===== src/rtl/mod5_pkg.sv =====
// Shared definitions for the mod-5 serial source and the div_by_5 checker:
// FSM state encoding, residue width and the residue transition table.
package mod5_pkg;

   localparam int RES_W = 3;

   typedef enum logic [1:0] {
      IDLE  = 2'd0,
      SHIFT = 2'd1,
      PAD   = 2'd2
   } tx_state_e;

   // (2r + b) mod 5 as an explicit table; out-of-range residues collapse to 0.
   function automatic logic [RES_W-1:0] mod5_next(input logic [RES_W-1:0] r, input logic b);
      logic [RES_W-1:0] nxt;
      case (r)
         3'd0:    nxt = b ? 3'd1 : 3'd0;
         3'd1:    nxt = b ? 3'd3 : 3'd2;
         3'd2:    nxt = b ? 3'd0 : 3'd4;
         3'd3:    nxt = b ? 3'd2 : 3'd1;
         3'd4:    nxt = b ? 3'd4 : 3'd3;
         default: nxt = 3'd0;
      endcase
      return nxt;
   endfunction

   function automatic logic [RES_W-1:0] mod5_pad(input logic [RES_W-1:0] r);
      return mod5_next(r, 1'b0);
   endfunction

endpackage


===== src/rtl/mod5_residue.sv =====
// Running mod-5 residue register: clear restarts at 0, enable folds in one bit.
module mod5_residue
   import mod5_pkg::*;
(
   input  logic             clk,
   input  logic             rstn,
   input  logic             clr,
   input  logic             en,
   input  logic             bit_in,
   output logic [RES_W-1:0] residue
);

   always_ff @(posedge clk or negedge rstn) begin
      if (!rstn) begin
         residue <= '0;
      end else if (clr) begin
         residue <= '0;
      end else if (en) begin
         residue <= mod5_next(residue, bit_in);
      end
   end

endmodule


===== src/rtl/mod5_serial_tx.sv =====
// MSB-first serial word source with running mod-5 residue.
// Define MOD5_PAD_EN to append 3 pad bits that make every stream a multiple of 5.
module mod5_serial_tx
   import mod5_pkg::*;
#(
   parameter int WIDTH = 8
) (
   input  logic             clk,
   input  logic             rstn,
   input  logic             s_valid,
   output logic             s_ready,
   input  logic [WIDTH-1:0] s_data,
   input  logic             en,
   output logic             dout,
   output logic             dout_valid,
   output logic             last,
   output logic [RES_W-1:0] residue,
   output logic             done
);

   // Counter must also hold the pad index 2 for very narrow words.
   localparam int CNT_W = (WIDTH > 4) ? $clog2(WIDTH) : 2;

   tx_state_e        state, state_nxt;
   logic [CNT_W-1:0] cnt, cnt_nxt;
   logic [WIDTH-1:0] sreg;
   logic             done_q, done_nxt;
   logic             accept;
   logic             step;
`ifdef MOD5_PAD_EN
   logic [2:0]       padsr;
   logic             pad_load;
`endif

   always_comb begin
      state_nxt  = state;
      cnt_nxt    = cnt;
      done_nxt   = 1'b0;
      accept     = 1'b0;
      step       = 1'b0;
      s_ready    = 1'b0;
      dout       = 1'b0;
      dout_valid = 1'b0;
      last       = 1'b0;
`ifdef MOD5_PAD_EN
      pad_load   = 1'b0;
`endif
      case (state)
         IDLE: begin
            s_ready = 1'b1;
            if (s_valid) begin
               accept    = 1'b1;
               state_nxt = SHIFT;
               cnt_nxt   = CNT_W'(WIDTH - 1);
            end
         end
         SHIFT: begin
            dout       = sreg[WIDTH-1];
            dout_valid = 1'b1;
`ifndef MOD5_PAD_EN
            last       = (cnt == '0);
`endif
            if (en) begin
               step = 1'b1;
               if (cnt == '0) begin
`ifdef MOD5_PAD_EN
                  state_nxt = PAD;
                  cnt_nxt   = CNT_W'(2);
                  pad_load  = 1'b1;
`else
                  state_nxt = IDLE;
                  done_nxt  = 1'b1;
`endif
               end else begin
                  cnt_nxt = cnt - CNT_W'(1);
               end
            end
         end
`ifdef MOD5_PAD_EN
         PAD: begin
            dout       = padsr[2];
            dout_valid = 1'b1;
            last       = (cnt == '0);
            if (en) begin
               step = 1'b1;
               if (cnt == '0) begin
                  state_nxt = IDLE;
                  done_nxt  = 1'b1;
               end else begin
                  cnt_nxt = cnt - CNT_W'(1);
               end
            end
         end
`endif
         default: state_nxt = IDLE;
      endcase
   end

   always_ff @(posedge clk or negedge rstn) begin
      if (!rstn) begin
         state  <= IDLE;
         cnt    <= '0;
         done_q <= 1'b0;
      end else begin
         state  <= state_nxt;
         cnt    <= cnt_nxt;
         done_q <= done_nxt;
      end
   end

   // Datapath registers carry no reset; outputs are gated by state.
   always_ff @(posedge clk) begin
      if (accept) begin
         sreg <= s_data;
      end else if (step && state == SHIFT) begin
         sreg <= {sreg[WIDTH-2:0], 1'b0};
      end
   end

`ifdef MOD5_PAD_EN
   // Pad value derives from the residue including the final data bit.
   always_ff @(posedge clk) begin
      if (pad_load) begin
         padsr <= mod5_pad(mod5_next(residue, dout));
      end else if (step && state == PAD) begin
         padsr <= {padsr[1:0], 1'b0};
      end
   end
`endif

   mod5_residue u_residue (
      .clk     (clk),
      .rstn    (rstn),
      .clr     (accept),
      .en      (step),
      .bit_in  (dout),
      .residue (residue)
   );

   assign done = done_q;

endmodule


===== config.mk =====
export PLATFORM = ihp-sg13g2
export DESIGN_NAME = mod5_serial_tx
export DESIGN_NICKNAME = d
export VERILOG_FILES = /design/src/rtl/mod5_pkg.sv /design/src/rtl/mod5_residue.sv /design/src/rtl/mod5_serial_tx.sv
export SDC_FILE = /design/constraint.sdc
export NUM_CORES = 1
export LEC_CHECK = 0
export BUFFER_PORTS_ARGS = -buffer_cell sg13g2_buf_2
export CORE_AREA = 25 25 88 91
export CTS_CLUSTER_SIZE = 8
export DETAILED_ROUTE_END_ITERATION = 10
export DIE_AREA = 0 0 113 116
export PLACE_DENSITY = 0.66
export SETUP_SLACK_MARGIN = 0.5
export SLEW_MARGIN = 20
export SYNTH_ARGS = -nofsm -noshare
export SYNTH_HDL_FRONTEND = slang
export SYNTH_SLANG_ARGS = --single-unit

===== constraint.sdc =====
create_clock -name clk -period 2.14 [get_ports clk]
set_input_delay 0.107 -clock clk [delete_from_list [all_inputs] [get_ports clk]]
set_output_delay 0.107 -clock clk [all_outputs]
set_load 0.02 [all_outputs]

Word level (Yosys, flattened, before mapping)
Index checks and enable logic that the tools add are counted.
{"block": "totals", "regBits": 17, "latchBits": 0, "ram_bits": 0, "rom_bits": 0, "input_bits": 12, "output_inout_bits": 8, "word_cells": 53, "mem_count": 0}
{"block": "classes", "addsub": 1, "mul": 0, "n_div": 0, "n_lt_le_gt_ge": 0, "eq_ne": 9, "n_shift": 0, "mux": 29, "bitwise_logic": 0, "n_reduce_logical": 9}
{"cell": "3-bit two-way mux", "count": 7}
{"cell": "8-bit two-way mux", "count": 2}
{"cell": "3-bit one-hot mux with 5 select lines", "count": 1}
{"cell": "1-bit two-way mux", "count": 13}
{"cell": "2-bit two-way mux", "count": 4}
{"cell": "2-bit inequality test, second input constant", "count": 4}
{"cell": "3-bit by 2-bit == test with 1-bit output, second input constant", "count": 2}
{"cell": "3-bit logical NOT", "count": 2}
{"cell": "3-bit one-hot mux with 2 select lines", "count": 1}
{"cell": "2-bit nonzero test", "count": 3}
{"cell": "2-bit one-hot mux with 2 select lines", "count": 1}
{"cell": "4-bit AND reduction", "count": 1}
{"cell": "3-bit by 1-bit == test with 1-bit output, second input constant", "count": 1}
{"cell": "3-bit == test, second input constant", "count": 1}
{"cell": "3-bit AND reduction", "count": 1}
{"cell": "3-bit by 1-bit subtractor with 3-bit output, second input constant", "count": 1}
{"cell": "2-bit by 1-bit == test with 1-bit output, second input constant", "count": 1}
{"cell": "2-bit logical NOT", "count": 1}
{"cell": "1-bit logical AND", "count": 1}

Logic depth before layout (Yosys ltp)
Gate-level depths: netlist of the first run.
{"block": "logic_depth", "ltp_word": 6, "depth_mapped": 5, "depth_no_buf": 5}

Modules after synthesis
A second synthesis of the first run with hierarchy kept.
{"block": "unflattened", "hier_cells": 103, "hier_area_um2": 1699.8}
{"mod": "mod5_serial_tx", "n_inst": 1, "cells_each": 81, "area_each_um2": 1366.1, "seq_area_each_um2": 636.9}
{"mod": "mod5_residue", "n_inst": 1, "cells_each": 22, "area_each_um2": 333.7, "seq_area_each_um2": 147.0}

Worst setup path before layout of the first run
OpenSTA, ideal clock, no wires.
{"block": "synth_timing", "kind": "register to output", "start": "register state[0]", "end": "output port last", "arrival_ns": 0.779, "required_ns": 2.033, "setup_slack_ns": 1.254, "path_stages_with_launch": 3, "n_path_buf": 0, "path_cell_list": "dfrbpq_1 -> inv_2 -> nor4_1"}
{"block": "synth_via", "elab_chain_cells": 2}
{"element": "from (decl)", "line_no": "mod5_serial_tx.sv:24", "source": "tx_state_e state, state_nxt;"}
{"element": "from (signal assigned)", "line_no": "mod5_serial_tx.sv:105", "source": "state <= state_nxt;"}
{"element": "2-bit by 1-bit == test with 1-bit output", "line_no": "mod5_serial_tx.sv:48", "source": "case (state)"}
{"element": "1-bit two-way mux", "line_no": "mod5_serial_tx.sv:48"}
{"element": "to (decl)", "line_no": "mod5_serial_tx.sv:16", "source": "output logic last,"}
Every way passes these cells.

Final worst setup path of the first run
{"block": "layout_timing", "start": "register state[0]", "end": "register sreg[3]"}
{"block": "layout_via", "elab_chain_cells": 4, "elab_cells_between_ends": 7, "cone_classes": "eq/ne: 1; mux: 3; reduce/logical: 3"}
{"element": "2-bit by 1-bit == test with 1-bit output", "line_no": "mod5_serial_tx.sv:48, mod5_serial_tx.sv:115"}
{"element": "1-bit two-way mux", "line_no": "mod5_serial_tx.sv:48"}
{"element": "1-bit logical AND", "line_no": "mod5_serial_tx.sv:115", "source": "end else if (step && state == SHIFT) begin"}
{"element": "2-bit nonzero test (no line)"}
{"element": "to (signal assigned)", "line_no": "mod5_serial_tx.sv:114", "source": "sreg <= s_data;"}
{"element": "to (signal assigned)", "line_no": "mod5_serial_tx.sv:116", "source": "sreg <= {sreg[WIDTH-2:0], 1'b0};"}
{"element": "to (decl)", "line_no": "mod5_serial_tx.sv:26", "source": "logic [WIDTH-1:0] sreg;"}
Parallel ways exist; a longest one is shown, timed or not.
A chain may end at the register's enable or synchronous reset.

==> results.cfg, run 1 <==
[synth]
post_synth_instance_area_sq_um = 1480
synth-seq-area-share_pct = 52.9
synth_seq_cells = 16
ys_types = 23
synthesis.area_per_instance_sq_um = 19.0
post_synth_inst_count = 78
yosys_warnings = 1

[sta]
report.final.setup_viol = 0
layout_setup_ws_ps = 1170
clock_skew_ps = 3.58
timing.final.crit_share_pct = 45.5
grt_setup_unrepaired = false
timing.final.max_slew_violations = 0
timing.fmax_mhz = 1030
finalHoldWorstSlack_ps = 107
drv_fanout = 0
worst_margin_pin_slew_ps = 198
slew_headroom_pct = 92.1
finalWorstPathRequiredPeriod_ps = 974
fin_tns_setup_ps = 0
finalHoldViolCount = 0

[worst_setup_path]
setup.worst_path.class = reg -> reg
required_ps = 2210
setup.worst_path.end_class = flop
crit_path_frequent_cell = mux2_1
critPathMaxFanout = 8
top_delay_family_on_crit_path = multiplexers
worst_path_buffer_plus_inverter_count = 1
critical-path-slowest-cell = dfrbpq_1
start_kind = flop
worstPathCellList = nor2b_2 > buf_1 > mux2_1 > mux2_1
critical_path_arrival_ps = 1050
timing.critical_path.slowest_cell_delay_ps = 250

[die]
die_area_sq_um = 13100
ios = 20
rows = 17
initial_utilization_pct = 37.0
core_area_sq_um = 4010
die_width_um = 113
n_tap_cell = 0
overall_die_height_um = 116

[power_and_ir_drop]
ir_worst_vdd_mv = 5.08
power.share.clock_pct = 9.6
comb_power_share_pct = 31.3
power.density_nw_per_um2 = 653
power_mw = 1.14
p_leak_nw = 150
switching_share_pct = 28.2
netSwitchingPower_mw = 0.321
power.internal_mw = 0.816
power_frac_seq_pct = 59.1

[route]
count_of_antenna_violating_nets_left_after_detailed_routing = 0
routed_wl_metal4_um = 28
drt_iter0_drc = 41
detailroute.wirelength.metal3_mm = 1.17
routedLengthmetal2_mm = 1.39
drc_errors = 0
num_vias = 604
drt_first_pass_iters = 4
avgViaCountPerCell = 5.49
route.detailed.wl_per_inst_um = 23.5
post_route_wl_mm = 2.59

[cts]
tritoncts = built
cts.reportedPaths.clkPinSlew_ps = 50
clockBufferDepth = 2
cts_sinks = 16
cts_max_level = 2
worstSkewPairLatency_ps = 190
cts.root.buffer_cell = buf_2
postCtsHoldBufs = 0
post_cts_repair_resize_count = 0
cts_inserted_buffers = 5
cts_post_setup_buffers_inserted = 0

[layout]
fillerInstances = 244
insertedDiodeCount = 0
cell_area_after_layout_sq_um = 1740
layout-drive-gt1-share_pct = 26.4
area_growth_syn_to_layout_pct = 17.5
finalCoreUtilization_pct = 43.4
design.final.nets = 124
fin_cells = 110

[placed_design]
placement.cell_area_sq_um = 1700
half_perimeter_wire_length_after_placement_mm = 2.13
placed_cells_incl_taps = 105
globalplace.congestion = 0.491
pre_cts_ws_ps = 1170
io_buffers = 19

[run]
maxCapViolations = 0

[worst_hold_path]
hold_path.class = in -> reg

[grt]
grt_remaining_overflow = 0
grtUsageTotal_pct = 2.97
grt_max_degree = 9
grt_antenna_before_repair = 0
grt_pass1_vias = 624
global_route_wire_length_before_repair_mm = 4.08

[run_status]
run_status = finished, final reports clean
## cells in the mapped netlist (all sizes together)
cell type  count  share of area [%]
a21o           2                1.7
a21oi          5                3.1
a22oi          1               0.73
and2           2                1.2
buf            1                1.6
dfrbpq        16                 53
inv            6                2.3
mux2          13                 16
nand2          6                3.4
nand2b         1               0.61
nand3          3                1.8
nand3b         1               0.86
nand4          1               0.73
nor2           3                1.5
nor2b          3                2.1
nor3           2                1.2
nor4           3                2.9
o21ai          8                4.9
tiehi          1               0.49
## layer usage
metal	track usage, %	part of all wire [%]	vias up
Metal4	0	1.1	0
Metal1	-	-	344
Metal2	7.38	54	253
Metal3	4.76	45	7
Metal5	0	0	-
## layout make-up
type / instances / area [sq um] / share of cell area, %
inverter: 6 / 34.5 / 1.98
clock buffer: 5 / 45.4 / 2.60
tie: 8 / 58.1 / 3.33
multi-input combinational: 54 / 633 / 36.4
timing repair buffer: 21 / 187 / 10.7
sequential: 16 / 784 / 45.0
## registers in the layout (all words and copies together), names as in the netlist
register           flops
u_residue.residue      3
sreg                   8
done                   1
state                  1
cnt                    3
## placed cells by master, fill, tap and decap left out, drive strengths merged
cell and instances:
a21o 2, a21oi 5, a22oi 1, and2 2, buf 26, dfrbpq 16
inv 6, mux2 13, nand2 6, nand2b 1, nand3 3, nand3b 1
nand4 1, nor2 3, nor2b 3, nor3 2, nor4 3, o21ai 8
tiehi 8
## final timing paths
path,from,to,slack (ps),cells after the start
max in group asynchronous,rstn,cnt[0]$_DFFE_PN0P_,1950,1
min in group asynchronous,rstn,u_residue.residue[0]$_DFFE_PN0P_,170,1
max,state[0]$_DFFE_PN0P_,sreg[3]$_DFFE_PP_,1170,4
min,s_data[0],sreg[0]$_SDFFCE_PN0P_,110,3
min reg2reg,sreg[5]$_DFFE_PP_,sreg[6]$_DFFE_PP_,320,2
max reg2reg,state[0]$_DFFE_PN0P_,sreg[3]$_DFFE_PP_,1170,4
## power groups by stage
stage	registers (mW)	logic [mW]	clock network (mW)
floorplan	0.673	0.253	0
global placement	0.673	0.350	0
detailed placement	0.677	0.359	0
CTS	0.671	0.360	0.113
global route	0.687	0.398	0.127
finish	0.672	0.355	0.109
## cells by family (layout without fill, tap and decap cells)
| family | after synthesis | in the layout | share of synthesized area [%] |
|---|---|---|---|
| other cells | 1 | 8 | 0.490 |
| compound gates | 16 | 16 | 10.4 |
| buf+inv | 7 | 32 | 3.92 |
| simple gates | 25 | 25 | 16.4 |
| mux | 13 | 13 | 15.9 |
| flops | 16 | 16 | 52.9 |
## worst min-delay path: cells and delay by family
family          cells  cell delay [ps]
buf+inv             1               60
compound gates      1               60
simple gates        1               40
Note: power is estimated with default switching activity, not from simulation.
==> run 2, diff against run 1 <==
--- a/config.mk
+++ b/config.mk
@@ -5,12 +5,13 @@
 export SDC_FILE = /design/constraint.sdc
 export NUM_CORES = 1
 export LEC_CHECK = 0
+export ABC_AREA = 1
 export BUFFER_PORTS_ARGS = -buffer_cell sg13g2_buf_2
 export CORE_AREA = 25 25 88 91
 export CTS_CLUSTER_SIZE = 8
 export DETAILED_ROUTE_END_ITERATION = 10
 export DIE_AREA = 0 0 113 116
-export PLACE_DENSITY = 0.66
+export PLACE_DENSITY = 0.68
 export SETUP_SLACK_MARGIN = 0.5
 export SLEW_MARGIN = 20
 export SYNTH_ARGS = -nofsm -noshare
==> constraint.sdc (replaced) <==
create_clock -name clk -period 0.85 [get_ports clk]
set_input_delay 0.0425 -clock clk [delete_from_list [all_inputs] [get_ports clk]]
set_output_delay 0.0425 -clock clk [all_outputs]
set_load 0.02 [all_outputs]
==> results.cfg, run 2 <==
[worst_setup_path]
worst-r2r-setup-slack_ps = 30
critPathMaxFanout = 7
worstPathCellList = nand2_2 > buf_8 > buf_1 > nor3_2 > o21ai_1
r2r_cells = 5
critical_path_arrival_ps = 890
required_ps = 930
start_kind = flop
setup.worst_path.end_class = flop
critical-path-slowest-cell = dfrbpq_2
setup.worst_path.class = reg -> reg
timing.critical_path.from = state[0]$_DFFE_PN0P_
timing.critical_path.slowest_cell_delay_ps = 240
crit-reg2reg-launch = state[0]$_DFFE_PN0P_
crit_path_end = cnt[2]$_DFFE_PN0P_
critical_path.reg2reg.endpoint = cnt[2]$_DFFE_PN0P_

[worst_hold_path]
hold_path.class = in -> reg

[die]
rows = 17
die_width_um = 113
initial_utilization_pct = 36.6
overall_die_height_um = 116
ios = 20
n_tap_cell = 0
die_area_sq_um = 13100
core_area_sq_um = 4010

[cts]
tritoncts = built
cts.reportedPaths.clkPinSlew_ps = 60
cts_inserted_buffers = 5
worstSkewPairLatency_ps = 190
cts.root.buffer_cell = buf_2
clockBufferDepth = 2
cts_max_level = 2
postCtsHoldBufs = 0
cts_sinks = 16

[route]
routed_wl_metal4_um = 110
drt_first_pass_iters = 4
drt_iter0_drc = 98
route.detailed.wl_per_inst_um = 21.8
routedLengthmetal2_mm = 1.90
num_vias = 810
drc_errors = 0
post_route_wl_mm = 3.43
detailroute.wirelength.metal3_mm = 1.42
count_of_antenna_violating_nets_left_after_detailed_routing = 0
avgViaCountPerCell = 5.16

[sta]
worst_margin_pin_slew_ps = 127
finalWorstPathRequiredPeriod_ps = 816
timing.final.max_slew_violations = 0
slew_headroom_pct = 94.9
drv_fanout = 0
layout_setup_ws_ps = 33.7
timing.fmax_mhz = 1230
finalHoldViolCount = 0
fin_tns_setup_ps = 0
finalHoldWorstSlack_ps = 24.3
grt_setup_unrepaired = true
timing.final.crit_share_pct = 96.0
clock_skew_ps = 10.9
report.final.setup_viol = 0

[power_and_ir_drop]
p_leak_nw = 128
power.density_nw_per_um2 = 1550
ir_worst_vdd_mv = 8.95

[grt]
grt_pass1_vias = 818
grt_max_degree = 9
grt_remaining_overflow = 0
global_route_wire_length_before_repair_mm = 4.95
grtUsageTotal_pct = 3.55
grt_antenna_before_repair = 0

[synth]
yosys.area.top_type_share_pct = 53.4
synth-seq-area-share_pct = 53.4
synth.area.mux_share_pct = 0
synth_seq_cells = 16
synthTopCellsByArea = dfrbpq_1, o21ai_1, nand2_1
yosys_most_used_dff = dfrbpq_1
synth_xor_area_share_pct = 0
synth_common_cells = o21ai_1, nand2_1, dfrbpq_1
ys_types = 16
synth-compound-area-share_pct = 16.1
synthSimpleGateAreaFrac_pct = 21.5
post_synth_instance_area_sq_um = 1470
yosys_warnings = 1
synth_comb_area_leader = simple AND/OR/NAND/NOR gates
synthesis.area_per_instance_sq_um = 14.5
post_synth_inst_count = 101
synth_most_common_cell = o21ai_1
synth.largest_area_cell = dfrbpq_1

[layout]
number_of_flip_flops_under_the_largest_register_name = 8
registers.top_by_ff_count = sreg
multi_input_area_sq_um = 613
layout-drive-gt1-share_pct = 41.4
fillerInstances = 251
mostFrequentLayoutCell = buf_2
seqCellArea_sq_um = 795
insertedDiodeCount = 0
final_cell_mix = buf_2, o21ai_1, buf_1
design.final.nets = 169
reg.largest.list = sreg: 8 flops, cnt: 3 flops, u_residue.residue: 3 flops
area_growth_syn_to_layout_pct = 46.8
finalCoreUtilization_pct = 53.8

[placed_design]
half_perimeter_wire_length_after_placement_mm = 2.35
globalplace.congestion = 0.511
pre_cts_ws_ps = 41.9
io_buffers = 19

[run]
maxCapViolations = 0

[run_status]
run_status = finished, final reports clean
==> run 2: layout make-up <==
cell class | instances | share of cell area [%]
clock buffers | 7 | 2.78
inverters | 18 | 5.64
multi-input cells | 65 | 28.5
flip-flops and latches | 16 | 36.9
tie cells | 8 | 2.69
repair buffers | 43 | 23.6
==> run 2: routing by layer <==
metal   up-vias  share of wire (%)  global-route usage, %
Metal1      438                  -                      -
Metal4        0                3.2                      0
Metal5        -                  0                      0
Metal2      351                 55                   8.79
Metal3       21                 41                   5.68
==> run 2: through the flow <==
step	std cells	power (mW)	area, sq um
floorplan	108	2.16	1530
finish	157	3.33	2160
global route	157	3.54	2160
global placement	130	2.43	1720
detailed placement	130	2.47	1720
CTS	151	3.17	2050
==> run 2: logic make-up after synthesis <==
kind of cell    count (synthesis)
buf+inv                        19
simple gates                   39
compound gates                 26
other cells                     1
flops                          16
==> run 2: power breakdown <==
group,switching (mW),internal (mW)
clock network,0.172,0.143
logic,0.717,0.680
registers,0.156,1.46
total,1.05,2.29
==> run 2: worst max-delay path: cells and delay by family (launching register included) <==
family | cells | cell delay [ps]
simple gates | 2 | 210
compound gates | 1 | 80
flops | 1 | 240
buf+inv | 2 | 190
==> run 2: timing repair <==
item | CTS | global route
gates cloned | 0 | 0
setup buffers | 14 | 6
gates resized for setup | 29 | 10
pin swaps | 5 | 8
endpoints found under the setup margin | 24 | 24
==> run 2: worst min path at each step <==
stage                         start                     to  slack, ps  cells past startpoint
final                     s_data[0]  sreg[0]$_SDFFCE_PN0P_         20                      3
after detailed placement  s_data[0]  sreg[0]$_SDFFCE_PN0P_        230                      3
after floorplan                rstn     cnt[1]$_DFFE_PN0P_        140                      0
after global routing             en         done$_DFF_PN0_         20                      2
after global placement    s_data[0]  sreg[0]$_SDFFCE_PN0P_        220                      3
after CTS                 s_data[0]  sreg[0]$_SDFFCE_PN0P_         20                      3
==> run 3, diff against run 2 <==
--- a/config.mk
+++ b/config.mk
@@ -11,7 +11,7 @@
 export CTS_CLUSTER_SIZE = 8
 export DETAILED_ROUTE_END_ITERATION = 10
 export DIE_AREA = 0 0 113 116
-export PLACE_DENSITY = 0.68
+export PLACE_DENSITY = 0.65
 export SETUP_SLACK_MARGIN = 0.5
 export SLEW_MARGIN = 20
 export SYNTH_ARGS = -nofsm -noshare
==> constraint.sdc (replaced) <==
create_clock -name clk -period 0.9 [get_ports clk]
set_input_delay 0.045 -clock clk [delete_from_list [all_inputs] [get_ports clk]]
set_output_delay 0.045 -clock clk [all_outputs]
set_load 0.02 [all_outputs]
==> results.cfg, run 3 (synthesis gave the netlist of run 2 again) <==
[route]
route.detailed.wl_per_inst_um = 21.7
avgViaCountPerCell = 5.14
drt_iter0_drc = 53
drt_first_pass_iters = 4
num_vias = 766
post_route_wl_mm = 3.23
count_of_antenna_violating_nets_left_after_detailed_routing = 0
drc_errors = 0

[worst_setup_path]
timing.critical_path.slowest_cell_delay_ps = 240
critPathMaxFanout = 7
worst-r2r-setup-slack_ps = 90
start_kind = flop
critical_path_arrival_ps = 860
worst_path_buffer_plus_inverter_count = 1
top_delay_family_on_crit_path = compound AO/OA/AOI/OAI gates
critical_path.reg2reg.endpoint = sreg[2]$_DFFE_PP_
setup.worst_path.end_class = flop
crit-reg2reg-launch = state[0]$_DFFE_PN0P_
critical-path-slowest-cell = dfrbpq_2
path_depth = 5
r2r_cells = 5
crit_path_frequent_cell = o21ai_1
worstPathCellList = nand2_2 > buf_4 > o21ai_1 > o21ai_1 > o21ai_1
setup.worst_path.class = reg -> reg
required_ps = 960

[grt]
grt_remaining_overflow = 0
grt_max_degree = 9
grt_pass1_vias = 740
grt_antenna_before_repair = 0
global_route_wire_length_before_repair_mm = 4.83
grtUsageTotal_pct = 3.51

[sta]
timing.fmax_mhz = 1240
slew_headroom_pct = 94.3
timing.final.crit_share_pct = 89.7
layout_setup_ws_ps = 92.9
drv_fanout = 0
finalHoldWorstSlack_ps = 10.5
fin_tns_setup_ps = 0
grt_setup_unrepaired = true
worst_margin_pin_slew_ps = 143
clock_skew_ps = 15.2
report.final.setup_viol = 0
timing.final.max_slew_violations = 0
finalHoldViolCount = 0
finalWorstPathRequiredPeriod_ps = 807

[worst_hold_path]
hold_path.class = in -> reg
hold_path_startpoint = s_data[0]
hold_path_end = sreg[0]$_SDFFCE_PN0P_
min_delay_path_depth = 3

[cts]
cts.root.buffer_cell = buf_2
tritoncts = built
cts_inserted_buffers = 5
cts_sinks = 16
cts_max_level = 2
cts.reportedPaths.clkPinSlew_ps = 60
worstSkewPairLatency_ps = 190
clockBufferDepth = 2

[power_and_ir_drop]
ir_worst_vdd_mv = 11.3
power_mw = 2.89
p_leak_nw = 134
power.density_nw_per_um2 = 1450

[layout]
area_growth_syn_to_layout_pct = 36.2
insertedDiodeCount = 0
layout-drive-gt1-share_pct = 35.6
design.final.nets = 161
final_cell_mix = buf_2, o21ai_1, nand2_1
number_of_flip_flops_under_the_largest_register_name = 8
fin_cells = 149
reg.largest.list = sreg: 8 flops, cnt: 3 flops, u_residue.residue: 3 flops
mostFrequentLayoutCell = buf_2
registers.top_by_ff_count = sreg

[run]
maxCapViolations = 0

[placed_design]
pre_cts_ws_ps = 7.46
placed_cells_incl_taps = 128
half_perimeter_wire_length_after_placement_mm = 2.41
io_buffers = 19
globalplace.congestion = 0.513

[die]
initial_utilization_pct = 36.6
core_area_sq_um = 4010
rows = 17
n_tap_cell = 0
overall_die_height_um = 116
die_width_um = 113
ios = 20
die_area_sq_um = 13100

[run_status]
run_status = finished, final reports clean
[run 3: worst reg2reg max path, stage delays in order, from the launching register on]
cell	delay (ps)
dfrbpq_2	240
nand2_2	90
buf_4	110
o21ai_1	100
o21ai_1	90
o21ai_1	60
[run 3: worst max-delay path by stage]
stage                               startpoint            endpoint  slack (ps)
after global routing      state[0]$_DFFE_PN0P_   sreg[2]$_DFFE_PP_          40
final                     state[0]$_DFFE_PN0P_   sreg[2]$_DFFE_PP_          90
after CTS                 state[0]$_DFFE_PN0P_   sreg[2]$_DFFE_PP_         100
after global placement    state[0]$_DFFE_PN0P_   sreg[3]$_DFFE_PP_         100
after floorplan           state[0]$_DFFE_PN0P_  cnt[1]$_DFFE_PN0P_         120
after detailed placement  state[0]$_DFFE_PN0P_   sreg[2]$_DFFE_PP_           7
[run 3: what timing repair did]
action                     in CTS  in global routing
gates resized for setup        12                 10
setup endpoints to repair      24                 24
setup buffers                  11                  3
hold buffers                    0                  0
pin swaps                       6                  7
[run 3: routing by layer]
layer   routed length (um)  global-route usage (%)  share of wire [%]
Metal4                 110                   0.281                3.4
Metal3                1350                    5.29                 42
Metal2                1770                    8.83                 55
Metal5                   0                       0                  0
[run 3: stage by stage]
stage | cell area (sq um) | util (%)
2_1_floorplan | 1530 | -
3_3_place_gp | 1700 | 42.5
3_5_place_dp | 1700 | 42.5
4_1_cts | 1930 | 48.2
5_1_grt | 2000 | 49.9
6_report | 2000 | 49.9
[run 3: power by group]
part / total [mW] / internal, mW / switching (mW)
clock network: 0.304 / 0.135 / 0.169
registers: 1.52 / 1.38 / 0.140
logic: 1.07 / 0.471 / 0.598
total: 2.89 / 1.98 / 0.907
[run 3: area by class of cell]
cell class                 instances  area, sq um
sequential                        16          793
fill                             253         2010
inverter                          18          118
clock buffer                       7         59.9
multi-input combinational         65          586
tie                                8         58.1
timing repair buffer              35          385
